==> config.mk <==
export PLATFORM = ihp-sg13g2
export DESIGN_NAME = minbd_side_buffer_reinject
export DESIGN_NICKNAME = d
export VERILOG_FILES = /design/src/rtl/minbd_pkg.sv /design/src/rtl/minbd_sync_fifo.sv /design/src/rtl/minbd_side_buffer_reinject.sv
export SDC_FILE = /design/constraint.sdc
export NUM_CORES = 1
export LEC_CHECK = 0
export BUFFER_PORTS_ARGS = -buffer_cell sg13g2_buf_4
export CORE_ASPECT_RATIO = 1.25
export CORE_MARGIN = 22
export CORE_UTILIZATION = 55
export DETAILED_ROUTE_END_ITERATION = 7
export MAX_ROUTING_LAYER = Metal4
export PLACE_DENSITY = 0.78
export RECOVER_POWER = 25
export SYNTH_ARGS = -nofsm -noshare
export SYNTH_HDL_FRONTEND = slang
export SYNTH_SLANG_ARGS = --single-unit
==> constraint.sdc <==
create_clock -name clk -period 2.65 [get_ports clk]
set_input_delay 0.3975 -clock clk [delete_from_list [all_inputs] [get_ports clk]]
set_output_delay 0.3975 -clock clk [all_outputs]
set_load 0.05 [all_outputs]
==> src/rtl/minbd_pkg.sv <==
// minbd_pkg: shared flit type, default sizing and head-state encoding for the MinBD side buffer
package minbd_pkg;
  localparam int FLIT_W = 64;
  localparam int DEPTH_DEF = 4;
  localparam int STARVE_LIM_DEF = 8;
  typedef logic [FLIT_W-1:0] flit_t;
  typedef enum logic [1:0] {HS_EMPTY, HS_WAIT, HS_STARVED} head_state_t;
endpackage

==> src/rtl/minbd_sync_fifo.sv <==
// minbd_sync_fifo: DEPTH x WIDTH synchronous FIFO (i_push/i_pop/i_data in; o_data head, zero when empty; o_count, o_full, o_empty)
module minbd_sync_fifo
  import minbd_pkg::*;
#(
  parameter int WIDTH = FLIT_W,
  parameter int DEPTH = DEPTH_DEF
) (
  input  logic                     clk,
  input  logic                     reset,
  input  logic                     i_push,
  input  logic                     i_pop,
  input  logic [WIDTH-1:0]         i_data,
  output logic [WIDTH-1:0]         o_data,
  output logic [$clog2(DEPTH):0]   o_count,
  output logic                     o_full,
  output logic                     o_empty
);
  localparam int PW = $clog2(DEPTH);
  localparam int CW = PW + 1;
  logic [WIDTH-1:0] r_mem [DEPTH];
  logic [PW-1:0]    r_rd_ptr, r_wr_ptr;
  logic [CW-1:0]    r_count;
  always_ff @(posedge clk) begin
    if (reset) begin
      r_rd_ptr <= '0;
      r_wr_ptr <= '0;
      r_count  <= '0;
    end else begin
      if (i_push) r_wr_ptr <= r_wr_ptr + 1'b1;
      if (i_pop) r_rd_ptr <= r_rd_ptr + 1'b1;
      r_count <= r_count + CW'(i_push) - CW'(i_pop);
    end
  end
  always_ff @(posedge clk) begin
    if (i_push) r_mem[r_wr_ptr] <= i_data;
  end
  assign o_count = r_count;
  assign o_empty = r_count == '0;
  assign o_full  = r_count == CW'(DEPTH);
  assign o_data  = o_empty ? '0 : r_mem[r_rd_ptr];
endmodule

==> src/rtl/minbd_side_buffer_reinject.sv <==
// minbd_side_buffer_reinject: side buffer holding ejected flits, offering the oldest for reinjection and forcing a redirect when it starves
// ports: wr_en/wr_flit push, reinj_ack consumes head; reinj_valid/reinj_flit head, force_redirect, full, count, sticky overflow
module minbd_side_buffer_reinject
  import minbd_pkg::*;
#(
  parameter int WIDTH = FLIT_W,
  parameter int DEPTH = DEPTH_DEF,
  parameter int STARVE_LIM = STARVE_LIM_DEF
) (
  input  logic                   clk,
  input  logic                   reset,
  input  logic                   wr_en,
  input  logic [WIDTH-1:0]       wr_flit,
  input  logic                   reinj_ack,
  output logic                   reinj_valid,
  output logic [WIDTH-1:0]       reinj_flit,
  output logic                   force_redirect,
  output logic                   full,
  output logic [$clog2(DEPTH):0] count,
  output logic                   overflow
);
  localparam int SW = $clog2(STARVE_LIM + 1);
  localparam logic [SW-1:0] LIM = SW'(STARVE_LIM);
  logic          w_empty, w_pop, w_push;
  logic [SW-1:0] r_starve;
  logic          r_overflow;
  head_state_t   w_state;
  assign reinj_valid = ~w_empty;
  assign w_pop       = reinj_ack & reinj_valid;
  // a pop frees a slot in the same edge, so a full buffer still accepts a push alongside it
  assign w_push      = wr_en & (~full | w_pop);
  minbd_sync_fifo #(.WIDTH(WIDTH), .DEPTH(DEPTH)) u_fifo (
    .clk(clk),
    .reset(reset),
    .i_push(w_push),
    .i_pop(w_pop),
    .i_data(wr_flit),
    .o_data(reinj_flit),
    .o_count(count),
    .o_full(full),
    .o_empty(w_empty)
  );
  always_ff @(posedge clk) begin
    if (reset) begin
      r_starve   <= '0;
      r_overflow <= 1'b0;
    end else begin
      r_starve <= (w_empty | w_pop) ? '0 : (r_starve == LIM ? LIM : r_starve + 1'b1);
      if (wr_en & full & ~w_pop) r_overflow <= 1'b1;
    end
  end
  // head state is a pure decode of occupancy and starvation, so no extra state register
  always_comb begin
    w_state = w_empty ? HS_EMPTY : (r_starve == LIM ? HS_STARVED : HS_WAIT);
  end
  assign force_redirect = w_state == HS_STARVED;
  assign overflow       = r_overflow;
endmodule

== Word level (Yosys, flattened, before mapping) ==
Memory sizes are Yosys's and may differ from the RTL's. A register that Yosys moved wholly into a read port is not among the register bits.
Index checks and enable logic that the tools add are counted.

* Input port bits: 68
* Output and inout bits: 71
* Memories: 1
* Register bits after elaboration: 12
* RAM bits: 256

{| class="wikitable"
|+ Memories
! memory !! depth !! bits a word !! rd ports !! clocked after memory_dff !! write ports !! RTL line !! RTL
|-
| u_fifo.r_mem || 4 || 64 || 1 || 1 || 1 || minbd_sync_fifo.sv:20 || <nowiki>logic [WIDTH-1:0] r_mem [DEPTH];</nowiki>
|}

* Multiplexer cells: 8
* $add $sub $neg: 5
* Reduce and logical (&&, ||, !) cells: 3
* Equality and inequality tests: 3
* Bitwise operators: 9

{| class="wikitable"
|+ Operator list
! kind !! count
|-
| 64-bit 2-to-1 mux || 1
|-
| 2-bit 2-to-1 mux || 4
|-
| 2-bit by 1-bit adder with 2-bit output, second input constant || 2
|-
| 4-bit by 1-bit adder with 4-bit output, second input constant || 1
|-
| 1-bit bitwise AND || 4
|-
| 4-bit == test, second input constant || 1
|-
| 4-bit 2-to-1 mux || 1
|-
| 3-bit by 1-bit adder with 3-bit output || 1
|-
| 3-bit == test, second input constant || 1
|-
| 3-bit logical NOT || 1
|-
| 1-bit NOT || 3
|-
| 3-bit OR reduction || 1
|-
| 3-bit by 1-bit subtractor with 3-bit output || 1
|-
| 2-bit == test, second input constant || 1
|-
| 1-bit 2-to-1 mux || 2
|-
| 1-bit bitwise OR || 2
|-
| 2-bit OR reduction || 1
|}

== Depth between registers and ports, before layout ==
Gate-level depths: netlist of the first run.

* Word-level depth: 7
* Mapped depth: 7

== Cells and area by module ==
From an unflattened synthesis of the first run, not the netlist that was laid out.

* Cells, all modules: 764
* Area, all modules: 23204.3 µm²

{| class="wikitable"
|+ By module, submodules not included
! module !! instances !! cells each !! seq. area each (µm²) !! area each (µm²)
|-
| minbd_sync_fifo || 1 || 736 || 12982.0 || 22745.3
|-
| minbd_side_buffer_reinject || 1 || 28 || 244.9 || 459.0
|}

== Worst setup path after synthesis of the first run ==
OpenSTA, ideal clock, no wires.

* Path kind: register -> output
* From: register u_fifo.r_count[2] (netlist: u_fifo.o_count[2])
* To: output reinj_flit[54]
* Stages on the path, launching flop included: 6
* Arrival time: 1190 ps
* Path slack: 1062 ps
* Cell sequence: dfrbpq_1 -> buf_2 -> or3_1 -> buf_2 -> buf_1 -> and2_1

* Longest elaborated chain between the ends: 2

{| class="wikitable"
|+ RTL lines
! element !! RTL line !! RTL
|-
| from (decl) || minbd_sync_fifo.sv:22 || <nowiki>logic [CW-1:0] r_count;</nowiki>
|-
| from (signal assigned) || minbd_sync_fifo.sv:31 || <nowiki>r_count <= r_count + CW'(i_push) - CW'(i_pop);</nowiki>
|-
| 3-bit logical NOT || minbd_sync_fifo.sv:38 || <nowiki>assign o_empty = r_count == '0;</nowiki>
|-
| 64-bit 2-to-1 mux || minbd_sync_fifo.sv:40 || <nowiki>assign o_data = o_empty ? '0 : r_mem[r_rd_ptr];</nowiki>
|-
| to (decl) || minbd_side_buffer_reinject.sv:16 || <nowiki>output logic [WIDTH-1:0] reinj_flit,</nowiki>
|}

No other way between the ends.

==> results of run 1 <==
==> metrics by stage <==
| stage | cell area [um2] | power [mW] | setup WS [ps] | cells |
|---|---|---|---|---|
| 6_report | 28100 | 13.0 | 579 | 1259 |
| 5_1_grt | 28100 | 13.4 | 434 | 1259 |
| 4_1_cts | 28100 | 13.1 | 514 | 1259 |
| 3_5_place_dp | 26100 | 9.41 | 726 | 1209 |
| 3_3_place_gp | 26100 | 9.33 | 790 | 1209 |
| 2_1_floorplan | 24300 | 8.87 | 1060 | 1043 |
==> area by class of cell <==
| class | count | share of cell area |
|---|---|---|
| multi-input cells | 443 | 0.293 |
| clock buffers | 49 | 0.0722 |
| flip-flops and latches | 270 | 0.471 |
| repair buffers | 222 | 0.0927 |
| clock inverters | 1 | 0.000258 |
| inverters | 4 | 0.000775 |
| tie cells | 270 | 0.0698 |
==> power by group <==
group	total (mW)	switching (mW)	internal (mW)
registers	7.63	0.442	7.19
clock network	3.63	1.20	2.43
logic	1.73	0.659	1.07
==> worst max path at each step <==
stage | depth (start not counted) | from | to
after global placement | 7 | wr_en | u_fifo.r_mem[1][4]
after global routing | 5 | flop | reinj_flit[30]
after CTS | 5 | flop | reinj_flit[30]
final | 5 | flop | reinj_flit[30]
after floorplan | 5 | u_fifo.o_count[2] | reinj_flit[54]
after detailed placement | 7 | wr_en | u_fifo.r_mem[1][21]
==> cells in the final DEF, fill, tap and decap left out <==
master / synthesis / layout
xnor2_1: 4 / 4
inv_2: 0 / 1
buf_16: 0 / 40
nor4_1: 1 / 1
buf_4: 4 / 135
buf_1: 14 / 81
mux4_1: 64 / 64
buf_2: 11 / 6
and2_1: 65 / 65
inv_1: 4 / 4
or2_1: 3 / 3
and3_1: 1 / 1
nor2_1: 15 / 15
or3_1: 2 / 2
nand2_1: 4 / 4
nor2b_1: 1 / 1
nand3_1: 4 / 4
a21oi_1: 4 / 4
nor3_1: 3 / 3
buf_8: 27 / 9
xor2_1: 4 / 4
tiehi: 1 / 270
o21ai_1: 5 / 5
nand3b_1: 3 / 3
mux2_1: 256 / 256
nand2b_1: 4 / 4
dfrbpq_1: 270 / 270
==> routing by layer <==
| layer | GRT usage | vias to the layer above | share of wire |
|---|---|---|---|
| Metal5 | - | - | 0 |
| Metal4 | 0 | 0 | 0.0033 |
| Metal3 | 0.128 | 24 | 0.43 |
| Metal2 | 0.214 | 3033 | 0.57 |
| Metal1 | - | 3797 | - |
==> state kept, by name, indices dropped and copies added (netlist names), named ones only <==
register and cells:
u_fifo.r_wr_ptr 2, r_starve 4, overflow 1, u_fifo.r_mem 256, u_fifo.r_rd_ptr 2, u_fifo.o_count 3
==> synthesized netlist by cell type <==
cell type / count
nand3_1: 4
o21ai_1: 5
and2_1: 65
nand3b_1: 3
inv_1: 4
nor4_1: 1
buf_8: 27
nor3_1: 3
mux4_1: 64
buf_4: 4
dfrbpq_1: 270
buf_2: 11
xor2_1: 4
or2_1: 3
nor2_1: 15
xnor2_1: 4
buf_1: 14
a21oi_1: 4
and3_1: 1
or3_1: 2
nand2b_1: 4
tiehi: 1
nor2b_1: 1
mux2_1: 256
nand2_1: 4
==> kinds of logic (layout without fill, tap and decap cells) <==
kind of cell,after synthesis,after routing
buf+inv,60,276
flops,270,270
other cells,1,270
simple gates,106,106
compound gates,9,9
mux,320,320
xor+xnor,8,8
==> results.cfg, run 1 <==
[run_status]
status = finished, final reports clean

[clock_tree]
clk_latency_ps = 300
cts_setup_buffers = 0
cts_hold_buf = 0
h-tree-depth = 3
cts_tree = done
cts_resized = 0
cts_made_buffers = 43
cts_buffer_depth = 3
root_buffer = buf_8
clk_pin_slew_worst_paths_ps = 30
clock-sinks = 270

[timing]
grt_setup_unrepaired = false
tns_ps = 0
fin_skew_ps = 3.47
tightest_slew_ps = 452
setup_violations = 0
max_freq_mhz = 483
final-hold-violation-count = 0
drv_fanout = 0
holdWs_ps = 251
slew_viol_final = 0
fin_crit_sh = 0.782
slew_headroom = 0.820
period_needed_ps = 2070

[yosys]
yosysTopAreaCellShare = 0.591
synthSimpleGateAreaFrac = 0.0425
syn-cell-area_um2 = 22400
synth_xor_area_frac = 0.00519
synth-seq-cells = 270
synth_top_cell_by_area = dfrbpq_1
syn_avg_cell_area_um2 = 28.9
yosys_warnings = 1
synth.area.top_cells = dfrbpq_1 (59%), mux2_1 (21%), mux4_1 (11%), buf_8 (2.8%), and2_1 (2.6%)
netlist-cell-type-count = 25
synth_comb_area_leader = multiplexers
synth_compound_area_frac = 0.00365
synth_mux_area_frac = 0.316
syn_inst = 774
yosysSeqAreaShare = 0.591

[flow_run]
drv_cap = 0

[floorplan]
row_count = 59
core-area_um2 = 40100
die_y_um = 270
floorplan.die_area_um2 = 60500
ioPinCount = 139
tap_cells = 0
die_w_um = 224
start_util = 0.558

[cells_and_area]
drive_gt1_frac = 0.152
fillers = 1651
nets = 1322
fin_util = 0.699
synthToLayoutAreaGrowth_pct = 25.4
n_antenna_cell = 0
regArea_um2 = 13200
multi_input_area_um2 = 8230

[global_routing]
antenna_found_initial = 0
grt.overflow.total = 0
grt_max_degree = 9
grt_pass1_vias = 7877
grt_pass1_wl_um = 57900
grt_usage = 0.115

[worst_setup_path]
path_class = reg -> out
worstPathRequired_ps = 2250
worstSetupStartpointType = flop
critPathBufInv = 3
slowest_delay_ps = 400
timing.rr.end = u_fifo.r_mem[0][30]
ff2ff_path_depth = 6
r2r_start = u_fifo.o_count[2]
cp_top_family = buffers and inverters
cp_slowest_cell = buf_1
r2r_setup_slack_ps = 1000
endpoint_kind = output port
worstPathCellList = buf_2 -> buf_1 -> mux4_1 -> and2_1 -> buf_4
cp_data_arrival_time_ps = 1670
crit_fanout = 8

[hold_path]
min_from = reset
min_path_cells = 2
min_path_type = in -> reg
holdPathEnd = overflow

[power]
powerDensity_nw_per_um2 = 463
vdd_ir_drop_max_v = 0.00372
p_leak_nw = 991

[placed_design]
gp_congestion = 0.653
io_buffer_count = 138
hpwl_um = 28600

[drt]
drt-initial-drc-count = 280
vias = 6854
drc = 0
wirelength_um = 37800
route.metal3.wl_um = 16100
via_per_inst = 5.44
final_antenna_net_count = 0
wl_per_cell_um = 30.0
firstDrtPassIters = 4
drt-metal2-wl_um = 21600
dr_wl_metal4_um = 124
No activity file was read; power rests on OpenSTA's default activity.
==> run 2: changes to the inputs <==
--- a/config.mk
+++ b/config.mk
@@ -8,10 +8,10 @@
 export BUFFER_PORTS_ARGS = -buffer_cell sg13g2_buf_4
 export CORE_ASPECT_RATIO = 1.25
 export CORE_MARGIN = 22
-export CORE_UTILIZATION = 55
+export CORE_UTILIZATION = 53
 export DETAILED_ROUTE_END_ITERATION = 7
 export MAX_ROUTING_LAYER = Metal4
-export PLACE_DENSITY = 0.78
+export PLACE_DENSITY = 0.79
 export RECOVER_POWER = 25
 export SYNTH_ARGS = -nofsm -noshare
 export SYNTH_HDL_FRONTEND = slang
==> constraint.sdc (replaced) <==
create_clock -name clk -period 1.7 [get_ports clk]
set_input_delay 0.255 -clock clk [delete_from_list [all_inputs] [get_ports clk]]
set_output_delay 0.255 -clock clk [all_outputs]
set_load 0.05 [all_outputs]
==> run 2 against run 1 <==
Design area is 0.85% higher. Via count is 1.6% higher. Utilization is 1.9 points lower. Register-to-register slack worse by 810 ps. Clock skew is 6.0 ps higher. Clock-buffer cell count stayed put. Critical path type unchanged. Largest power group unchanged.
==> results.cfg, run 2 (synthesis gave the netlist of run 1 again) <==
[power]
p_sw_mw = 3.56
p_leak_nw = 1070
power_frac_comb = 0.134
intPower_mw = 16.7
p_sw_frac = 0.176
powerDensity_nw_per_um2 = 716
pwr-share-seq = 0.587
vdd_ir_drop_max_v = 0.0144
clkPwrFrac = 0.279

[cells_and_area]
fillers = 1750
final_area_um2 = 28300
n_antenna_cell = 0
layout_commonest_cell = tiehi
top_register = u_fifo.r_mem
regArea_um2 = 13200
synthToLayoutAreaGrowth_pct = 26.5
drive_gt1_frac = 0.177
multi_input_area_um2 = 8230
largest_reg_flops = 256
nets = 1327
final_cell_mix = tiehi (270), dfrbpq_1 (269), mux2_1 (256)

[drt]
wirelength_um = 37800
wl_per_cell_um = 29.9
dr_wl_metal4_um = 623
drt-initial-drc-count = 248
via_per_inst = 5.51
drc = 0
final_antenna_net_count = 0
vias = 6967
drt-metal2-wl_um = 21000
firstDrtPassIters = 4
route.metal3.wl_um = 16100

[global_routing]
antenna_found_initial = 0
grt_pass1_wl_um = 58400
grt.overflow.total = 0
grt_pass1_vias = 7968
grt_max_degree = 9
grt_usage = 0.111

[timing]
fin_skew_ps = 9.44
setup_slack_ps = 87.9
drv_fanout = 0
tightest_slew_ps = 278
fin_crit_sh = 0.948
slew_viol_final = 0
final-hold-violation-count = 0
max_freq_mhz = 620
period_needed_ps = 1610
holdWs_ps = 83.1
setup_violations = 0
grt_setup_unrepaired = true
slew_headroom = 0.889

[worst_setup_path]
crit_fanout = 6
cp_slowest_cell = mux4_1
worstPathCellList = buf_2 -> buf_4 -> mux4_1 -> and2_1 -> buf_4
slowest_delay_ps = 280
worstSetupStartpointType = flop
endpoint_kind = output port
crit_end = reinj_flit[47]
cp_data_arrival_time_ps = 1360
path_common_cell = buf_4
path_class = reg -> out
r2r_start = u_fifo.o_count[2]
ff2ff_path_depth = 6
r2r_setup_slack_ps = 190
timing.rr.end = u_fifo.r_mem[2][60]
worstPathRequired_ps = 1440

[clock_tree]
h-tree-depth = 3
cts_buffer_depth = 3
clk_pin_slew_worst_paths_ps = 20
root_buffer = buf_8
clk_latency_ps = 300
cts_tree = done
clock-sinks = 270
cts_made_buffers = 43

[floorplan]
die_y_um = 274
floorplan.die_area_um2 = 62400
tap_cells = 0
core-area_um2 = 41600
row_count = 60
die_w_um = 228
start_util = 0.538
ioPinCount = 139

[placed_design]
io_buffer_count = 138
hpwl_um = 29200
gp_congestion = 0.639
place_ws_ps = 210
dpl_cell_area_um2 = 26300

[flow_run]
drv_cap = 0

[run_status]
status = finished, final reports clean

[hold_path]
min_path_cells = 2
min_path_type = in -> reg
[run 2: cell types whose count changed in the layout (fill, tap and decap cells not counted), moves of 6 or more]
| cell | before | now |
|---|---|---|
| buf_1 | 81 | 55 |
| buf_2 | 6 | 21 |
| buf_4 | 135 | 145 |
| buf_8 | 9 | 15 |
[run 2: worst min path at each step]
stage	from	endpoint	slack, ps
2_1_floorplan	r_starve[0]	r_starve[0]	290
3_3_place_gp	overflow	overflow	280
6_report	reset	u_fifo.o_count[1]	80
4_1_cts	reset	u_fifo.o_count[1]	60
5_1_grt	reset	overflow	50
3_5_place_dp	overflow	overflow	280
[run 2: layout make-up]
cell class	instances	area share
tie cells	270	0.0692
clock inverters	1	0.000256
multi-input cells	443	0.291
repair buffers	227	0.100
clock buffers	49	0.0716
inverters	4	0.000769
flip-flops and latches	270	0.467
[run 2: repair_timing]
action | CTS | global route
setup endpoints to repair | 42 | 58
setup buffers | 0 | 0
gates resized for setup | 1 | 12
hold buffers | 0 | 0
[run 2: through the flow]
step,cells,total power [mW],TNS (ps),utilization
global route,1264,20.9,-118,0.681
global placement,1214,14.6,0,0.633
detailed placement,1214,14.7,0,0.633
finish,1264,20.3,0,0.681
CTS,1264,20.4,0,0.682
floorplan,1043,13.8,0,-
[run 2: power groups by stage]
stage                     clock network [mW]  logic [mW]  registers, mW
after floorplan                            0        2.15           11.7
after global placement                     0        2.66           11.9
after detailed placement                   0        2.72           12.0
after CTS                               5.70        2.75           11.9
after global routing                    5.92        2.93           12.0
final                                   5.65        2.72           11.9
[run 2: metal layers]
metal   vias to the layer above  global-route usage  share of wire
Metal5                        -                   -              0
Metal4                        0             0.00187          0.017
Metal3                       69               0.125           0.43
Metal2                     3086               0.203           0.56
Metal1                     3812                   -              -
[run 2: critical path: cells and delay by family, from the launching register on]
kind | cells | cell delay, ps
buf+inv | 3 | 460
mux | 1 | 280
flops | 1 | 210
simple gates | 1 | 100
==> run 3: changes to the inputs <==
--- a/config.mk
+++ b/config.mk
@@ -6,12 +6,15 @@
 export NUM_CORES = 1
 export LEC_CHECK = 0
 export BUFFER_PORTS_ARGS = -buffer_cell sg13g2_buf_4
+export CAP_MARGIN = 5
+export CELL_PAD_IN_SITES_DETAIL_PLACEMENT = 1
+export CELL_PAD_IN_SITES_GLOBAL_PLACEMENT = 2
 export CORE_ASPECT_RATIO = 1.25
 export CORE_MARGIN = 22
-export CORE_UTILIZATION = 53
+export CORE_UTILIZATION = 40
 export DETAILED_ROUTE_END_ITERATION = 7
 export MAX_ROUTING_LAYER = Metal4
-export PLACE_DENSITY = 0.79
+export PLACE_DENSITY_LB_ADDON = 0.1
 export RECOVER_POWER = 25
 export SYNTH_ARGS = -nofsm -noshare
 export SYNTH_HDL_FRONTEND = slang
==> run 3 against run 2 <==
Power up 0.20%. Utilization down 17 points. Wire length up 5.0%. First-iteration DRC count down 21%. Via count down 1.1%. Clock power up 1%. Combinational power about the same. Clock-buffer cell count unchanged. Flip-flop and latch count unchanged. Non-clock buffer count up 2. Global-route usage down 1.8 points. Design area up 0.21%. Critical endpoint is now reinj_flit[34].
==> results.cfg, run 3 (synthesis gave the netlist of run 1 again) <==
[run_status]
status = finished, final reports clean

[cells_and_area]
final_cell_mix = tiehi (270), dfrbpq_1 (267), mux2_1 (256)
top_register = u_fifo.r_mem
n_antenna_cell = 0
largest_reg_flops = 256
nets = 1329
layout_commonest_cell = tiehi
fin_util = 0.515
fillers = 3229
drive_gt1_frac = 0.181
synthToLayoutAreaGrowth_pct = 26.8

[power]
pwr-share-seq = 0.584
intPower_mw = 16.7
p_leak_nw = 1790
p_sw_mw = 3.59
vdd_ir_drop_max_v = 0.00955
power_mw = 20.3
powerDensity_nw_per_um2 = 716
power_frac_comb = 0.134
clkPwrFrac = 0.282
p_sw_frac = 0.177

[placed_design]
gp_congestion = 0.619
hpwl_um = 30600
io_buffer_count = 138

[timing]
fin_skew_ps = 9.48
setup_violations = 0
slew_viol_final = 0
tightest_slew_ps = 289
slew_headroom = 0.885
grt_setup_unrepaired = true
max_freq_mhz = 634
drv_fanout = 0
fin_crit_sh = 0.928
final-hold-violation-count = 0
period_needed_ps = 1580

[floorplan]
core-area_um2 = 55100
ioPinCount = 139
die_w_um = 256
row_count = 69
tap_cells = 0
start_util = 0.406
die_y_um = 308
floorplan.die_area_um2 = 78800

[drt]
firstDrtPassIters = 4
vias = 6893
dr_wl_metal4_um = 59
via_per_inst = 5.44
final_antenna_net_count = 0
wl_per_cell_um = 31.3
route.metal3.wl_um = 17400
drt-initial-drc-count = 197
drc = 0
wirelength_um = 39600
drt-metal2-wl_um = 22200

[hold_path]
min_path_type = in -> reg

[worst_setup_path]
cp_data_arrival_time_ps = 1320
endpoint_kind = output port
path_class = reg -> out
worstPathRequired_ps = 1440
worstSetupStartpointType = flop
crit_fanout = 8

[clock_tree]
clk_pin_slew_worst_paths_ps = 30
cts_tree = done
root_buffer = buf_8
clk_latency_ps = 310
cts_buffer_depth = 3
cts_made_buffers = 43
h-tree-depth = 3
clock-sinks = 270

[global_routing]
grt_pass1_vias = 8279
grt_usage = 0.0930
grt_max_degree = 9
grt.overflow.total = 0
grt_pass1_wl_um = 60500
antenna_found_initial = 0

[flow_run]
drv_cap = 0
==> run 3: cell types whose count changed in the layout (fill, tap and decap cells not counted) <==
cell / delta
buf_1: -1
buf_2: +3
dfrbpq_2: +2
buf_4: -4
buf_8: +4
dfrbpq_1: -2
==> run 3: final cells by class <==
type,count,area (um2),area share
clock buffer,49,2030,0.0714
multi-input combinational,443,8230,0.290
timing repair buffer,229,2890,0.102
tie,270,1960,0.0691
inverter,4,21.8,0.000767
sequential,270,13200,0.466
clock inverter,1,7.26,0.000256
==> run 3: final timing paths <==
kind,startpoint,to,slack [ps],cells past startpoint
min,reset,u_fifo.o_count[0],100,2
min reg2reg,overflow,overflow,290,2
max,flop,reinj_flit[34],120,5
max reg2reg,u_fifo.o_count[0],u_fifo.r_mem[2][24],160,7
==> run 3: critical path, stage by stage, from the launching register on <==
cell	delay [ps]
dfrbpq_2	250
buf_4	200
buf_8	140
mux4_1	230
and2_1	100
buf_4	110
==> run 3: timing repair <==
| action | in CTS | in global routing |
|---|---|---|
| setup buffers | 1 | 0 |
| resized for setup | 4 | 4 |
| hold buffers | 0 | 0 |
| endpoints found under the hold margin | 0 | 0 |
| pin swaps | 1 | 1 |
| endpoints found under the setup margin | 43 | 30 |
==> run 3: routing by layer <==
layer	vias up	global-route usage	share of wire
Metal1	3825	-	-
Metal2	3059	0.167	0.56
Metal3	9	0.107	0.44
Metal4	0	0	0.0015
Metal5	-	-	0
==> run 3: stage by stage <==
step / cells / cell area, um2 / TNS [ps] / setup slack, ps / hold WS, ps
3_3_place_gp: 1215 / 26400 / 0 / 208 / 282
4_1_cts: 1266 / 28500 / 0 / 21.9 / 67.7
3_5_place_dp: 1215 / 26400 / 0 / 208 / 293
5_1_grt: 1266 / 28400 / -2.92 / -1.63 / 56.5
2_1_floorplan: 1043 / 24300 / 0 / 255 / 287
6_report: 1266 / 28400 / 0 / 122 / 97.7
==> run 3: power groups by stage <==
stage          clock [mW]  combinational (mW)  sequential (mW)
2_1_floorplan           0                2.15             11.7
3_3_place_gp            0                2.72             11.9
3_5_place_dp            0                2.75             12.0
4_1_cts              5.81                2.78             11.9
5_1_grt              6.03                2.95             12.0
6_report             5.72                2.72             11.9
